File: src/rtl/irq_pkg.sv
// Shared constants for the interrupt controller: register offsets, CAUSE layout
// and MODE encoding.
package irq_pkg;

  localparam logic [3:0] IRQ_ENABLE  = 4'h0;
  localparam logic [3:0] IRQ_MODE    = 4'h4;
  localparam logic [3:0] IRQ_PENDING = 4'h8;
  localparam logic [3:0] IRQ_CAUSE   = 4'hC;

  localparam int CAUSE_VALID_BIT = 31;

  localparam logic MODE_EDGE  = 1'b1;
  localparam logic MODE_LEVEL = 1'b0;

  // irq_id width; a single-channel controller still gets a 1-bit id.
  function automatic int id_width(int n);
    return (n > 1) ? $clog2(n) : 1;
  endfunction

endpackage

File: src/rtl/irq_controller_if.sv
// Register-access bus between the core's data port and the interrupt controller.
interface irq_controller_if;

  logic        bus_sel;
  logic        bus_we;
  logic [3:0]  bus_addr;
  logic [31:0] bus_wdata;
  logic [31:0] bus_rdata;

  modport master (
    output bus_sel, bus_we, bus_addr, bus_wdata,
    input  bus_rdata
  );

  modport slave (
    input  bus_sel, bus_we, bus_addr, bus_wdata,
    output bus_rdata
  );

endinterface

File: src/rtl/irq_sync.sv
// Multi-flop synchroniser for one interrupt pin, with a delayed copy used to
// detect a synchronised 0->1 transition.
module irq_sync #(
  parameter int SYNC_STAGES = 2
) (
  input  logic clk,
  input  logic reset_n,
  input  logic irq_async,
  output logic level,
  output logic rise
);

  logic [SYNC_STAGES-1:0] sync_q;
  logic                   prev_q;

  always_ff @(posedge clk or negedge reset_n) begin
    if (!reset_n) begin
      sync_q <= '0;
      prev_q <= 1'b0;
    end else begin
      sync_q <= {sync_q[SYNC_STAGES-2:0], irq_async};
      prev_q <= sync_q[SYNC_STAGES-1];
    end
  end

  assign level = sync_q[SYNC_STAGES-1];
  assign rise  = level & ~prev_q;

endmodule

File: src/rtl/irq_controller.sv
// Maskable, prioritised interrupt controller: per-channel synchronisers, pending
// latch, register window and a registered request/id toward the core.
module irq_controller
  import irq_pkg::*;
#(
  parameter int               N_IRQ       = 8,
  parameter int               SYNC_STAGES = 2,
  parameter logic [N_IRQ-1:0] RESET_MODE  = {N_IRQ{1'b1}},
  parameter int               ID_W        = id_width(N_IRQ)
) (
  input  logic                 clk,
  input  logic                 reset_n,
  input  logic [N_IRQ-1:0]     irq_in,
  irq_controller_if.slave      bus,
  output logic                 cpu_irq,
  output logic [ID_W-1:0]      irq_id,
  input  logic                 irq_ack
);

  logic [N_IRQ-1:0] level;
  logic [N_IRQ-1:0] rise;

  for (genvar g = 0; g < N_IRQ; g++) begin : g_sync
    irq_sync #(.SYNC_STAGES(SYNC_STAGES)) u_sync (
      .clk       (clk),
      .reset_n   (reset_n),
      .irq_async (irq_in[g]),
      .level     (level[g]),
      .rise      (rise[g])
    );
  end

  logic [N_IRQ-1:0] enable_q,  enable_d;
  logic [N_IRQ-1:0] mode_q,    mode_d;
  logic [N_IRQ-1:0] pending_q, pending_d;
  logic             cpu_irq_q, cpu_irq_d;
  logic [ID_W-1:0]  irq_id_q,  irq_id_d;
  logic [31:0]      rdata_q,   rdata_d;

  logic             wr_en;
  logic             rd_en;
  logic [3:0]       reg_addr;
  logic [N_IRQ-1:0] wdata_n;
  logic [N_IRQ-1:0] w1c;
  logic [N_IRQ-1:0] mode_chg;
  logic [N_IRQ-1:0] ack_clr;
  logic [N_IRQ-1:0] active;
  logic             unused_bus;

  assign wr_en      = bus.bus_sel & bus.bus_we;
  assign rd_en      = bus.bus_sel & ~bus.bus_we;
  assign reg_addr   = {bus.bus_addr[3:2], 2'b00};
  assign wdata_n    = bus.bus_wdata[N_IRQ-1:0];
  assign unused_bus = ^{bus.bus_addr[1:0], bus.bus_wdata};

  always_comb begin
    enable_d = enable_q;
    mode_d   = mode_q;
    w1c      = '0;
    mode_chg = '0;
    if (wr_en) begin
      case (reg_addr)
        IRQ_ENABLE:  enable_d = wdata_n;
        IRQ_MODE: begin
          mode_d   = wdata_n;
          mode_chg = mode_q ^ wdata_n;
        end
        IRQ_PENDING: w1c = wdata_n;
        default: ;
      endcase
    end
  end

  always_comb begin
    ack_clr = '0;
    if (irq_ack && cpu_irq_q) begin
      ack_clr[irq_id_q] = 1'b1;
    end
  end

  // A rise in the same cycle as a W1C/ack wins so no edge is lost.
  always_comb begin
    pending_d = pending_q;
    for (int i = 0; i < N_IRQ; i++) begin
      if (mode_q[i] == MODE_EDGE) begin
        pending_d[i] = rise[i] | (pending_q[i] & ~(w1c[i] | ack_clr[i]));
      end else begin
        pending_d[i] = level[i];
      end
      if (mode_chg[i]) begin
        pending_d[i] = 1'b0;
      end
    end
  end

  assign active = pending_q & enable_q;

  always_comb begin
    cpu_irq_d = |active;
    irq_id_d  = '0;
    for (int i = N_IRQ - 1; i >= 0; i--) begin
      if (active[i]) begin
        irq_id_d = ID_W'(i);
      end
    end
  end

  always_comb begin
    rdata_d = rdata_q;
    if (rd_en) begin
      rdata_d = '0;
      case (reg_addr)
        IRQ_ENABLE:  rdata_d[N_IRQ-1:0] = enable_q;
        IRQ_MODE:    rdata_d[N_IRQ-1:0] = mode_q;
        IRQ_PENDING: rdata_d[N_IRQ-1:0] = pending_q;
        IRQ_CAUSE: begin
          rdata_d[CAUSE_VALID_BIT] = cpu_irq_q;
          rdata_d[ID_W-1:0]        = irq_id_q;
        end
        default: ;
      endcase
    end
  end

  always_ff @(posedge clk or negedge reset_n) begin
    if (!reset_n) begin
      enable_q  <= '0;
      mode_q    <= RESET_MODE;
      pending_q <= '0;
      cpu_irq_q <= 1'b0;
      irq_id_q  <= '0;
      rdata_q   <= '0;
    end else begin
      enable_q  <= enable_d;
      mode_q    <= mode_d;
      pending_q <= pending_d;
      cpu_irq_q <= cpu_irq_d;
      irq_id_q  <= irq_id_d;
      rdata_q   <= rdata_d;
    end
  end

  assign cpu_irq       = cpu_irq_q;
  assign irq_id        = irq_id_q;
  assign bus.bus_rdata = rdata_q;

endmodule

File: src/flat_wrapper.sv
// flat-port wrapper written by rule: the top's interface ports become plain ports
module irq_controller_flat import irq_pkg::*;
#(
  parameter int               N_IRQ       = 8,
  parameter int               SYNC_STAGES = 2,
  parameter logic [N_IRQ-1:0] RESET_MODE  = {N_IRQ{1'b1}},
  parameter int               ID_W        = id_width(N_IRQ)
)
  (clk, reset_n, irq_in, cpu_irq, irq_id, irq_ack, bus_bus_sel, bus_bus_we, bus_bus_addr, bus_bus_wdata, bus_bus_rdata);
  irq_controller_if bus_i ();
  input  logic clk;
  input  logic reset_n;
  input  logic [N_IRQ-1:0] irq_in;
  output logic cpu_irq;
  output logic [ID_W-1:0] irq_id;
  input  logic irq_ack;
  input wire logic [$bits(bus_i.bus_sel)-1:0] bus_bus_sel;
  input wire logic [$bits(bus_i.bus_we)-1:0] bus_bus_we;
  input wire logic [$bits(bus_i.bus_addr)-1:0] bus_bus_addr;
  input wire logic [$bits(bus_i.bus_wdata)-1:0] bus_bus_wdata;
  output wire logic [$bits(bus_i.bus_rdata)-1:0] bus_bus_rdata;
  assign bus_i.bus_sel = bus_bus_sel;
  assign bus_i.bus_we = bus_bus_we;
  assign bus_i.bus_addr = bus_bus_addr;
  assign bus_i.bus_wdata = bus_bus_wdata;
  assign bus_bus_rdata = bus_i.bus_rdata;
  irq_controller #(.N_IRQ(N_IRQ), .SYNC_STAGES(SYNC_STAGES), .RESET_MODE(RESET_MODE), .ID_W(ID_W)) u_core (.clk(clk), .reset_n(reset_n), .irq_in(irq_in), .bus(bus_i), .cpu_irq(cpu_irq), .irq_id(irq_id), .irq_ack(irq_ack));
endmodule
File: config.mk
export PLATFORM = ihp-sg13g2
export DESIGN_NAME = irq_controller_flat
export DESIGN_NICKNAME = d
export VERILOG_FILES = /design/src/rtl/irq_pkg.sv /design/src/rtl/irq_controller_if.sv /design/src/rtl/irq_sync.sv /design/src/rtl/irq_controller.sv /design/src/flat_wrapper.sv
export SDC_FILE = /design/constraint.sdc
export NUM_CORES = 1
export LEC_CHECK = 0
export BUFFER_PORTS_ARGS = -buffer_cell sg13g2_buf_4
export CAP_MARGIN = 25
export CORE_MARGIN = 20
export CORE_UTILIZATION = 47
export CTS_CLUSTER_SIZE = 4
export DETAILED_ROUTE_END_ITERATION = 16
export GPL_ROUTABILITY_DRIVEN = 0
export PLACE_DENSITY = 0.8
export SETUP_SLACK_MARGIN = 0.5
export SLEW_MARGIN = 20
export SYNTH_ARGS = -nofsm -noshare
export SYNTH_HDL_FRONTEND = slang
export SYNTH_HIERARCHICAL = 1
export SYNTH_SLANG_ARGS = --single-unit
File: constraint.sdc
create_clock -name clk -period 1.1 [get_ports clk]
set_input_delay 0.275 -clock clk [delete_from_list [all_inputs] [get_ports clk]]
set_output_delay 0.275 -clock clk [all_outputs]
set_load 0.005 [all_outputs]
==> summary.md, run 1 <==
| Metric | Value |
|---|---|
| Core ar. | `10,140 sq um` |
| Synthesis-stage register bit count | `61` |
| Grt total ovfl | `0` |
| FMAX | `1066 MHz` |
| Total CTS buffers | `17` |
| Row count | `26` |
| DR vias | `2,191` |
| Slowest CP cell | `dfrbpq_2` |
| Leakage | `266.6 nW` |
| Worst hold slack | `34.97 ps` |
| Fin crit period | `937.9 ps` |
| Die X-Extent | `143.6 um` |
| Area growth syn-to-layout | `42.40%` |
| Synthesized area per cell | `18.95 sq um` |
| Nets | `425` |
| Tap cells | `0` |
| Required @ worst endpoint | `1310 ps` |
| CTS tree | `built` |
| Area of the multi-input gates | `1836 sq um` |
| Post-synthesis sequential area ratio | `0.5929` |
| Endpoints failing setup | `0` |
| Util after Layout | `0.7077` |
| Synthesized instance count | `266` |
| Max-fanout violation count | `1` |
| Antenna diode count | `0` |
| Commonest non-fill, non-tap cell in the layout | `buf_8` |
| RR Endpoint | `u_core/pending_q[1]` |
| Failing checks | `fanout limit` |
| Crit start category | `flip-flop` |
| Clock power share | `0.248` |
| Switching portion of total power | `0.1964` |
| Crit Path Max Fanout | `4` |
| RR Startpoint | `u_core/cpu_irq` |
| Outcome | `finished, violations left` |
| Worst Max-Slew Pin Slew | `250.8 ps` |
| First DRT Iteration DRCs | `231` |
| Vias in the first global route | `2,238` |
| Crit-path cells | `buf_2 > nand3b_1 > buf_4 > o21ai_1 > nand2b_1 > a21o_1` |
| Die area | `20,610 sq um` |
| Internal Power | `5.455 mW` |
| WS Path Type | `reg -> reg` |
| Cell area after synthesis | `5040 sq um` |
| Logic pwr share | `0.204` |
| DR WL Metal4 | `398 um` |
| Area occupied by registers | `3043 sq um` |
| Filler instances | `410` |
| Cell taking the most area after synthesis | `dfrbpq_1` |
| Ports | `85` |
| # DRC | `0` |
| TNS Setup | `0 ps` |
| Synth top area share | `0.5929` |
| Die height | `143.6 um` |
| Routed Metal3 length | `4.035 mm` |
| Peak per-stage delay on the critical path | `200 ps` |
| Flop2flop setup slack | `160 ps` |
| VDD IR max | `0.01206 V` |
| First-pass GRT wire length | `14.70 mm` |
| Vias per inst | `5.812` |
| WP data arrival | `1150 ps` |
| Slew headroom | `0.9000` |
| Clk Latency, worst-skew pair | `330 ps` |
| Clock Root Buffer | `buf_4` |
| Metal2 wire length | `5.310 mm` |
| Crit end category | `flip-flop` |
| Pins Over Slew Limit | `0` |
| Largest net degree at the start of global routing | `17` |
| Net Switching | `1.334 mW` |
| H-tree depth | `4` |
| Max-Cap Viols | `0` |
| Max clock buf depth | `2` |
| Wire per inst | `25.85 um` |
| PD cells | `945.9 nW/um^2` |
| Worst Hold Depth | `1` |
| Gr usage total | `0.06737` |
| Antenna-violating nets left | `0` |
| Synth top area cells | `dfrbpq_1, a21oi_1, nand2b_1` |
| Antenna violations before repair | `0` |
| Most frequent cells in the layout | `buf_8, buf_1, dfrbpq_1, dfrbpq_2` |
| Hold EP | `u_core/g_sync[1].u_sync/sync_q[0]` |
| Drt first pass iters | `4` |
| Hpwl dp | `6.557 mm` |
| Final hold violations | `0` |
| Hold wc startpoint | `irq_in[1]` |
| Initial Util | `0.4970` |
| Synth cell types | `27` |
| Sink Count | `61` |
| Reg2reg path depth | `6` |
| RSZ-0062 raised after global routing | `yes` |
| Synth warnings | `12` |
| Share of layout cells above drive strength 1 | `0.4058` |
| Power, Total | `6.789 mW` |
| Port bufs | `35` |
| Tcrit/Tclk final | `0.8526` |
| Hold WC Path Type | `in -> reg` |
| Worst-path clk slew | `30 ps` |
| Worst Skew | `7.335 ps` |
| Final WL | `9.744 mm` |
| Sequential cell fraction of total power | `0.548` |
metrics by stage:
stage                     cell area (sq um)  setup slack (ps)  instances
final                                  7178             162.1        377
after detailed placement               5757            -68.80        317
after CTS                              6931             207.7        372
after global routing                   7178             107.3        377
after global placement                 5757            -21.67        317
after floorplan                        5347             65.20        288
registers in the layout (all words and copies together), names as in the netlist:
name / cells
u_core/g_sync.u_sync/sync_q: 16
u_core/bus.bus_rdata: 9
u_core/enable_q: 8
u_core/g_sync.u_sync/prev_q: 8
u_core/mode_q: 8
u_core/pending_q: 8
u_core/irq_id: 3
u_core/cpu_irq: 1
Yosys cell counts, drive strengths merged:
cell type  instances
a21oi             27
mux4               3
mux2              11
dfrbpq            61
o21ai             16
inv               14
nand4              1
and3               1
nor3               1
nand3              2
nor2              18
nand2b            23
and2               3
nor2b             10
a22oi              3
nand2             21
a221oi             8
tielo              1
buf               31
nand3b             2
a21o               8
or2                1
power groups by stage:
stage | clock [mW] | sequential (mW) | combinational [mW]
6_report | 1.68 | 3.72 | 1.39
5_1_grt | 1.81 | 3.74 | 1.49
4_1_cts | 1.72 | 3.69 | 1.24
3_5_place_dp | 0 | 3.68 | 0.865
3_3_place_gp | 0 | 3.66 | 0.842
2_1_floorplan | 0 | 3.62 | 0.520
cell families (layout without fill, tap and decap cells):
kind of cell | after synthesis | after routing | synth area share
buf+inv | 45 | 134 | 0.07128
compound gates | 62 | 62 | 0.1271
other cells | 1 | 23 | 0.001440
mux | 14 | 14 | 0.06228
simple gates | 83 | 83 | 0.1451
flops | 61 | 61 | 0.5929
per-layer routing:
metal   part of all wire  vias up  track usage
Metal4             0.041        0            0
Metal2              0.54      977       0.1733
Metal5                 0        -            0
Metal3              0.41       69       0.1043
Metal1                 -     1145            -
critical path: cells and delay by family, from the launching register on:
kind	cells	cell delay, ps
and+or+nand+nor	2	190
buffers and inverters	2	200
AOI/OAI and AO/OA	2	230
DFF	1	200
layout make-up:
cell class | instances | share of cell area
clock buffers | 17 | 0.05460
clock inverters | 3 | 0.002275
inverters | 14 | 0.01466
multi-input cells | 159 | 0.2558
flip-flops and latches | 61 | 0.4239
tie cells | 23 | 0.02326
repair buffers | 100 | 0.2255
worst max-delay path by stage:
stage,from,to,cells past startpoint
floorplan,bus_bus_addr[3],u_core/pending_q[4],6
global placement,bus_bus_addr[3],u_core/mode_q[3],7
detailed placement,bus_bus_addr[3],u_core/mode_q[5],7
CTS,u_core/irq_id[2],irq_id[2],1
global route,u_core/cpu_irq,u_core/pending_q[1],6
finish,u_core/cpu_irq,u_core/pending_q[1],6
repair_timing:
| action | 4_1_cts | 5_1_grt |
|---|---|---|
| resized for setup | 84 | 22 |
| hold endpoints to repair | 0 | 1 |
| setup endpoints to repair | 49 | 50 |
| setup buffers | 35 | 4 |
| pin swaps | 24 | 13 |
| hold buffers | 0 | 1 |
Note: power is estimated with default switching activity, not from simulation.
==> inputs of run 2 (changes only) <==
SYNTH_HIERARCHICAL = default   (was 1)
==> run 2 against run 1 <==
  * The flow still finishes with violations (fanout limit)
  * Power rose by 2.0%
  * Routed wire length grew 0.94%
  * Combinational power up 6%
  * Synthesized cell count increased by 0.75%
  * Clock power is essentially flat
  * Worst setup slack got worse by 7.8 ps
  * Core utilization fell by 0.57 points
  * Design area down 1.3%
  * Worst hold slack worse by 2.7 ps
  * Critical endpoint is now irq_id[1]
==> summary.md, run 2 <==
| Metric | Value |
|---|---|
| Wire per inst | `25.29 um` |
| Leakage | `258.4 nW` |
| Crit Path Max Fanout | `2` |
| FMAX | `1057 MHz` |
| Reg2reg path depth | `6` |
| Die X-Extent | `143.3 um` |
| TNS Setup | `0 ps` |
| Pins Over Slew Limit | `0` |
| Clk Latency, worst-skew pair | `330 ps` |
| Worst Hold Depth | `1` |
| Grt total ovfl | `0` |
| Metal2 wire length | `5.096 mm` |
| Routed Metal3 length | `4.385 mm` |
| Worst-path clk slew | `30 ps` |
| Max-fanout violation count | `1` |
| Nets | `437` |
| WS Path Type | `reg -> out` |
| Placed insts | `321` |
| Clock Root Buffer | `buf_4` |
| Endpoints failing setup | `0` |
| Vias in the first global route | `2,289` |
| Synthesis-stage register bit count | `61` |
| Port bufs | `35` |
| Die area | `20,540 sq um` |
| Cell taking the most area after synthesis | `dfrbpq_1` |
| Vias per inst | `5.694` |
| Max reg flops | `16` |
| Ports | `85` |
| H-tree depth | `4` |
| Post-DP Area | `5750 sq um` |
| Most frequent cells in the layout | `buf_8, buf_1, dfrbpq_2, o21ai_1, dfrbpq_1` |
| Final hold violations | `0` |
| Filler instances | `435` |
| Initial Util | `0.4969` |
| DR vias | `2,215` |
| Required @ worst endpoint | `820 ps` |
| Worst Skew | `7.692 ps` |
| # DRC | `0` |
| Cell family with most CP delay | `flip-flops` |
| Antenna violations before repair | `0` |
| Layout Cells excl Fill | `389` |
| Core ar. | `10,100 sq um` |
| Power, Total | `6.927 mW` |
| Area occupied by registers | `3050 sq um` |
| First DRT Iteration DRCs | `173` |
| Synth warnings | `1` |
| Worst Max-Slew Pin Slew | `201.9 ps` |
| Tap cells | `0` |
| Critical path buffer and inverter count | `2` |
| Final WL | `9.836 mm` |
| Worst hold slack | `32.32 ps` |
| Tcrit/Tclk final | `0.8597` |
| Area of the multi-input gates | `1687 sq um` |
| Largest net degree at the start of global routing | `17` |
| Setup WS pre-CTS | `-51.49 ps` |
| Gr usage total | `0.06768` |
| Cell mode on critical path | `buf_8` |
| Share of layout cells above drive strength 1 | `0.3676` |
| Slowest CP cell | `dfrbpq_2` |
| Post-synthesis sequential area ratio | `0.5957` |
| CTS tree | `built` |
| Failing checks | `fanout limit` |
| First-pass GRT wire length | `14.95 mm` |
| Die height | `143.3 um` |
| Cell area after synthesis | `5017 sq um` |
| Synth top area share | `0.5957` |
| Util after Layout | `0.7020` |
| Hold wc startpoint | `irq_in[3]` |
| Fin crit period | `945.7 ps` |
| RR Endpoint | `u_core.pending_q[0]` |
| Hold EP | `u_core.g_sync[3].u_sync.sync_q[0]` |
| Ys flop type | `dfrbpq_1` |
| Outcome | `finished, violations left` |
| Total CTS buffers | `17` |
| Count leader, synth | `dfrbpq_1` |
| RSZ-0062 raised after global routing | `yes` |
| Top cells by count, synth | `dfrbpq_1, o21ai_1, buf_1` |
| Max-Cap Viols | `0` |
| Row count | `26` |
| Sink Count | `61` |
| VDD IR max | `0.008864 V` |
| Antenna-violating nets left | `0` |
| Slew headroom | `0.9195` |
| Max layer used | `Metal5` |
| Synthesized instance count | `268` |
| Max clock buf depth | `2` |
| PD cells | `977.5 nW/um^2` |
| Peak per-stage delay on the critical path | `190 ps` |
| Final WS setup | `154.3 ps` |
| Synth cell types | `25` |
| Largest Register | `u_core.g_sync.u_sync.sync_q` |
| RR Startpoint | `u_core.irq_id[1]` |
| Final instance area | `7087 sq um` |
| Crit start category | `flip-flop` |
| Commonest non-fill, non-tap cell in the layout | `buf_8` |
| Synthesized area per cell | `18.72 sq um` |
| Crit end category | `output port` |
| Flop2flop setup slack | `180 ps` |
| Crit-path cells | `buf_8 > buf_8` |
| Hold WC Path Type | `in -> reg` |
| Hpwl dp | `6.670 mm` |
| DR WL Metal4 | `345 um` |
| WP data arrival | `670 ps` |
| Synth top area cells | `dfrbpq_1, o21ai_1, mux2_1` |
| Drt first pass iters | `4` |
| Antenna diode count | `0` |
| Area growth syn-to-layout | `41.27%` |
[run 2: metal layers]
metal | vias up | track usage
Metal1 | 1168 | -
Metal2 | 978 | 0.1637
Metal3 | 67 | 0.1125
Metal4 | 2 | 0.0002306
Metal5 | - | 0
[run 2: what timing repair did]
action,4_1_cts,5_1_grt
hold endpoints to repair,0,3
hold buffers,0,3
resized for setup,77,17
endpoints found under the setup margin,49,47
setup buffers,37,8
pin swaps,22,16
[run 2: worst register-to-register path, stage delays in order (launching register included)]
cell	delay, ps
dfrbpq_2	200
buf_8	80
buf_1	80
buf_8	90
or3_1	90
nand3_1	100
a221oi_1	140
[run 2: layout make-up]
class                           count  area share
Clock buffer                       17     0.05530
Clock inverter                      3    0.002304
Inverter                           21     0.01690
Multi-Input combinational cell    151      0.2381
Sequential cell                    61      0.4304
Tie cell                           23     0.02355
Timing Repair Buffer              113      0.2335
[run 2: how the worst max path moves through the flow]
stage	startpoint	to	slack (ps)	cells after the start
after floorplan	bus_bus_we	u_core.pending_q[2]	120	7
after detailed placement	bus_bus_we	u_core.pending_q[6]	-50	7
final	u_core.irq_id[1]	irq_id[1]	150	2
after CTS	u_core.irq_id[1]	irq_id[1]	140	2
after global routing	u_core.irq_id[1]	irq_id[1]	100	2
after global placement	bus_bus_we	u_core.pending_q[1]	-20	7
[run 2: power breakdown]
group / total, mW / internal [mW] / switching, mW
Clock: 1.70 / 1.10 / 0.600
Sequential: 3.75 / 3.53 / 0.215
Combinational: 1.48 / 0.920 / 0.561
[run 2: kinds of logic after synthesis]
family / count (synthesis) / synth area share
buf+inv: 55 / 0.08427
simple gates: 78 / 0.1389
other cells: 1 / 0.001447
mux: 14 / 0.06257
compound gates: 59 / 0.1171
flops: 61 / 0.5957
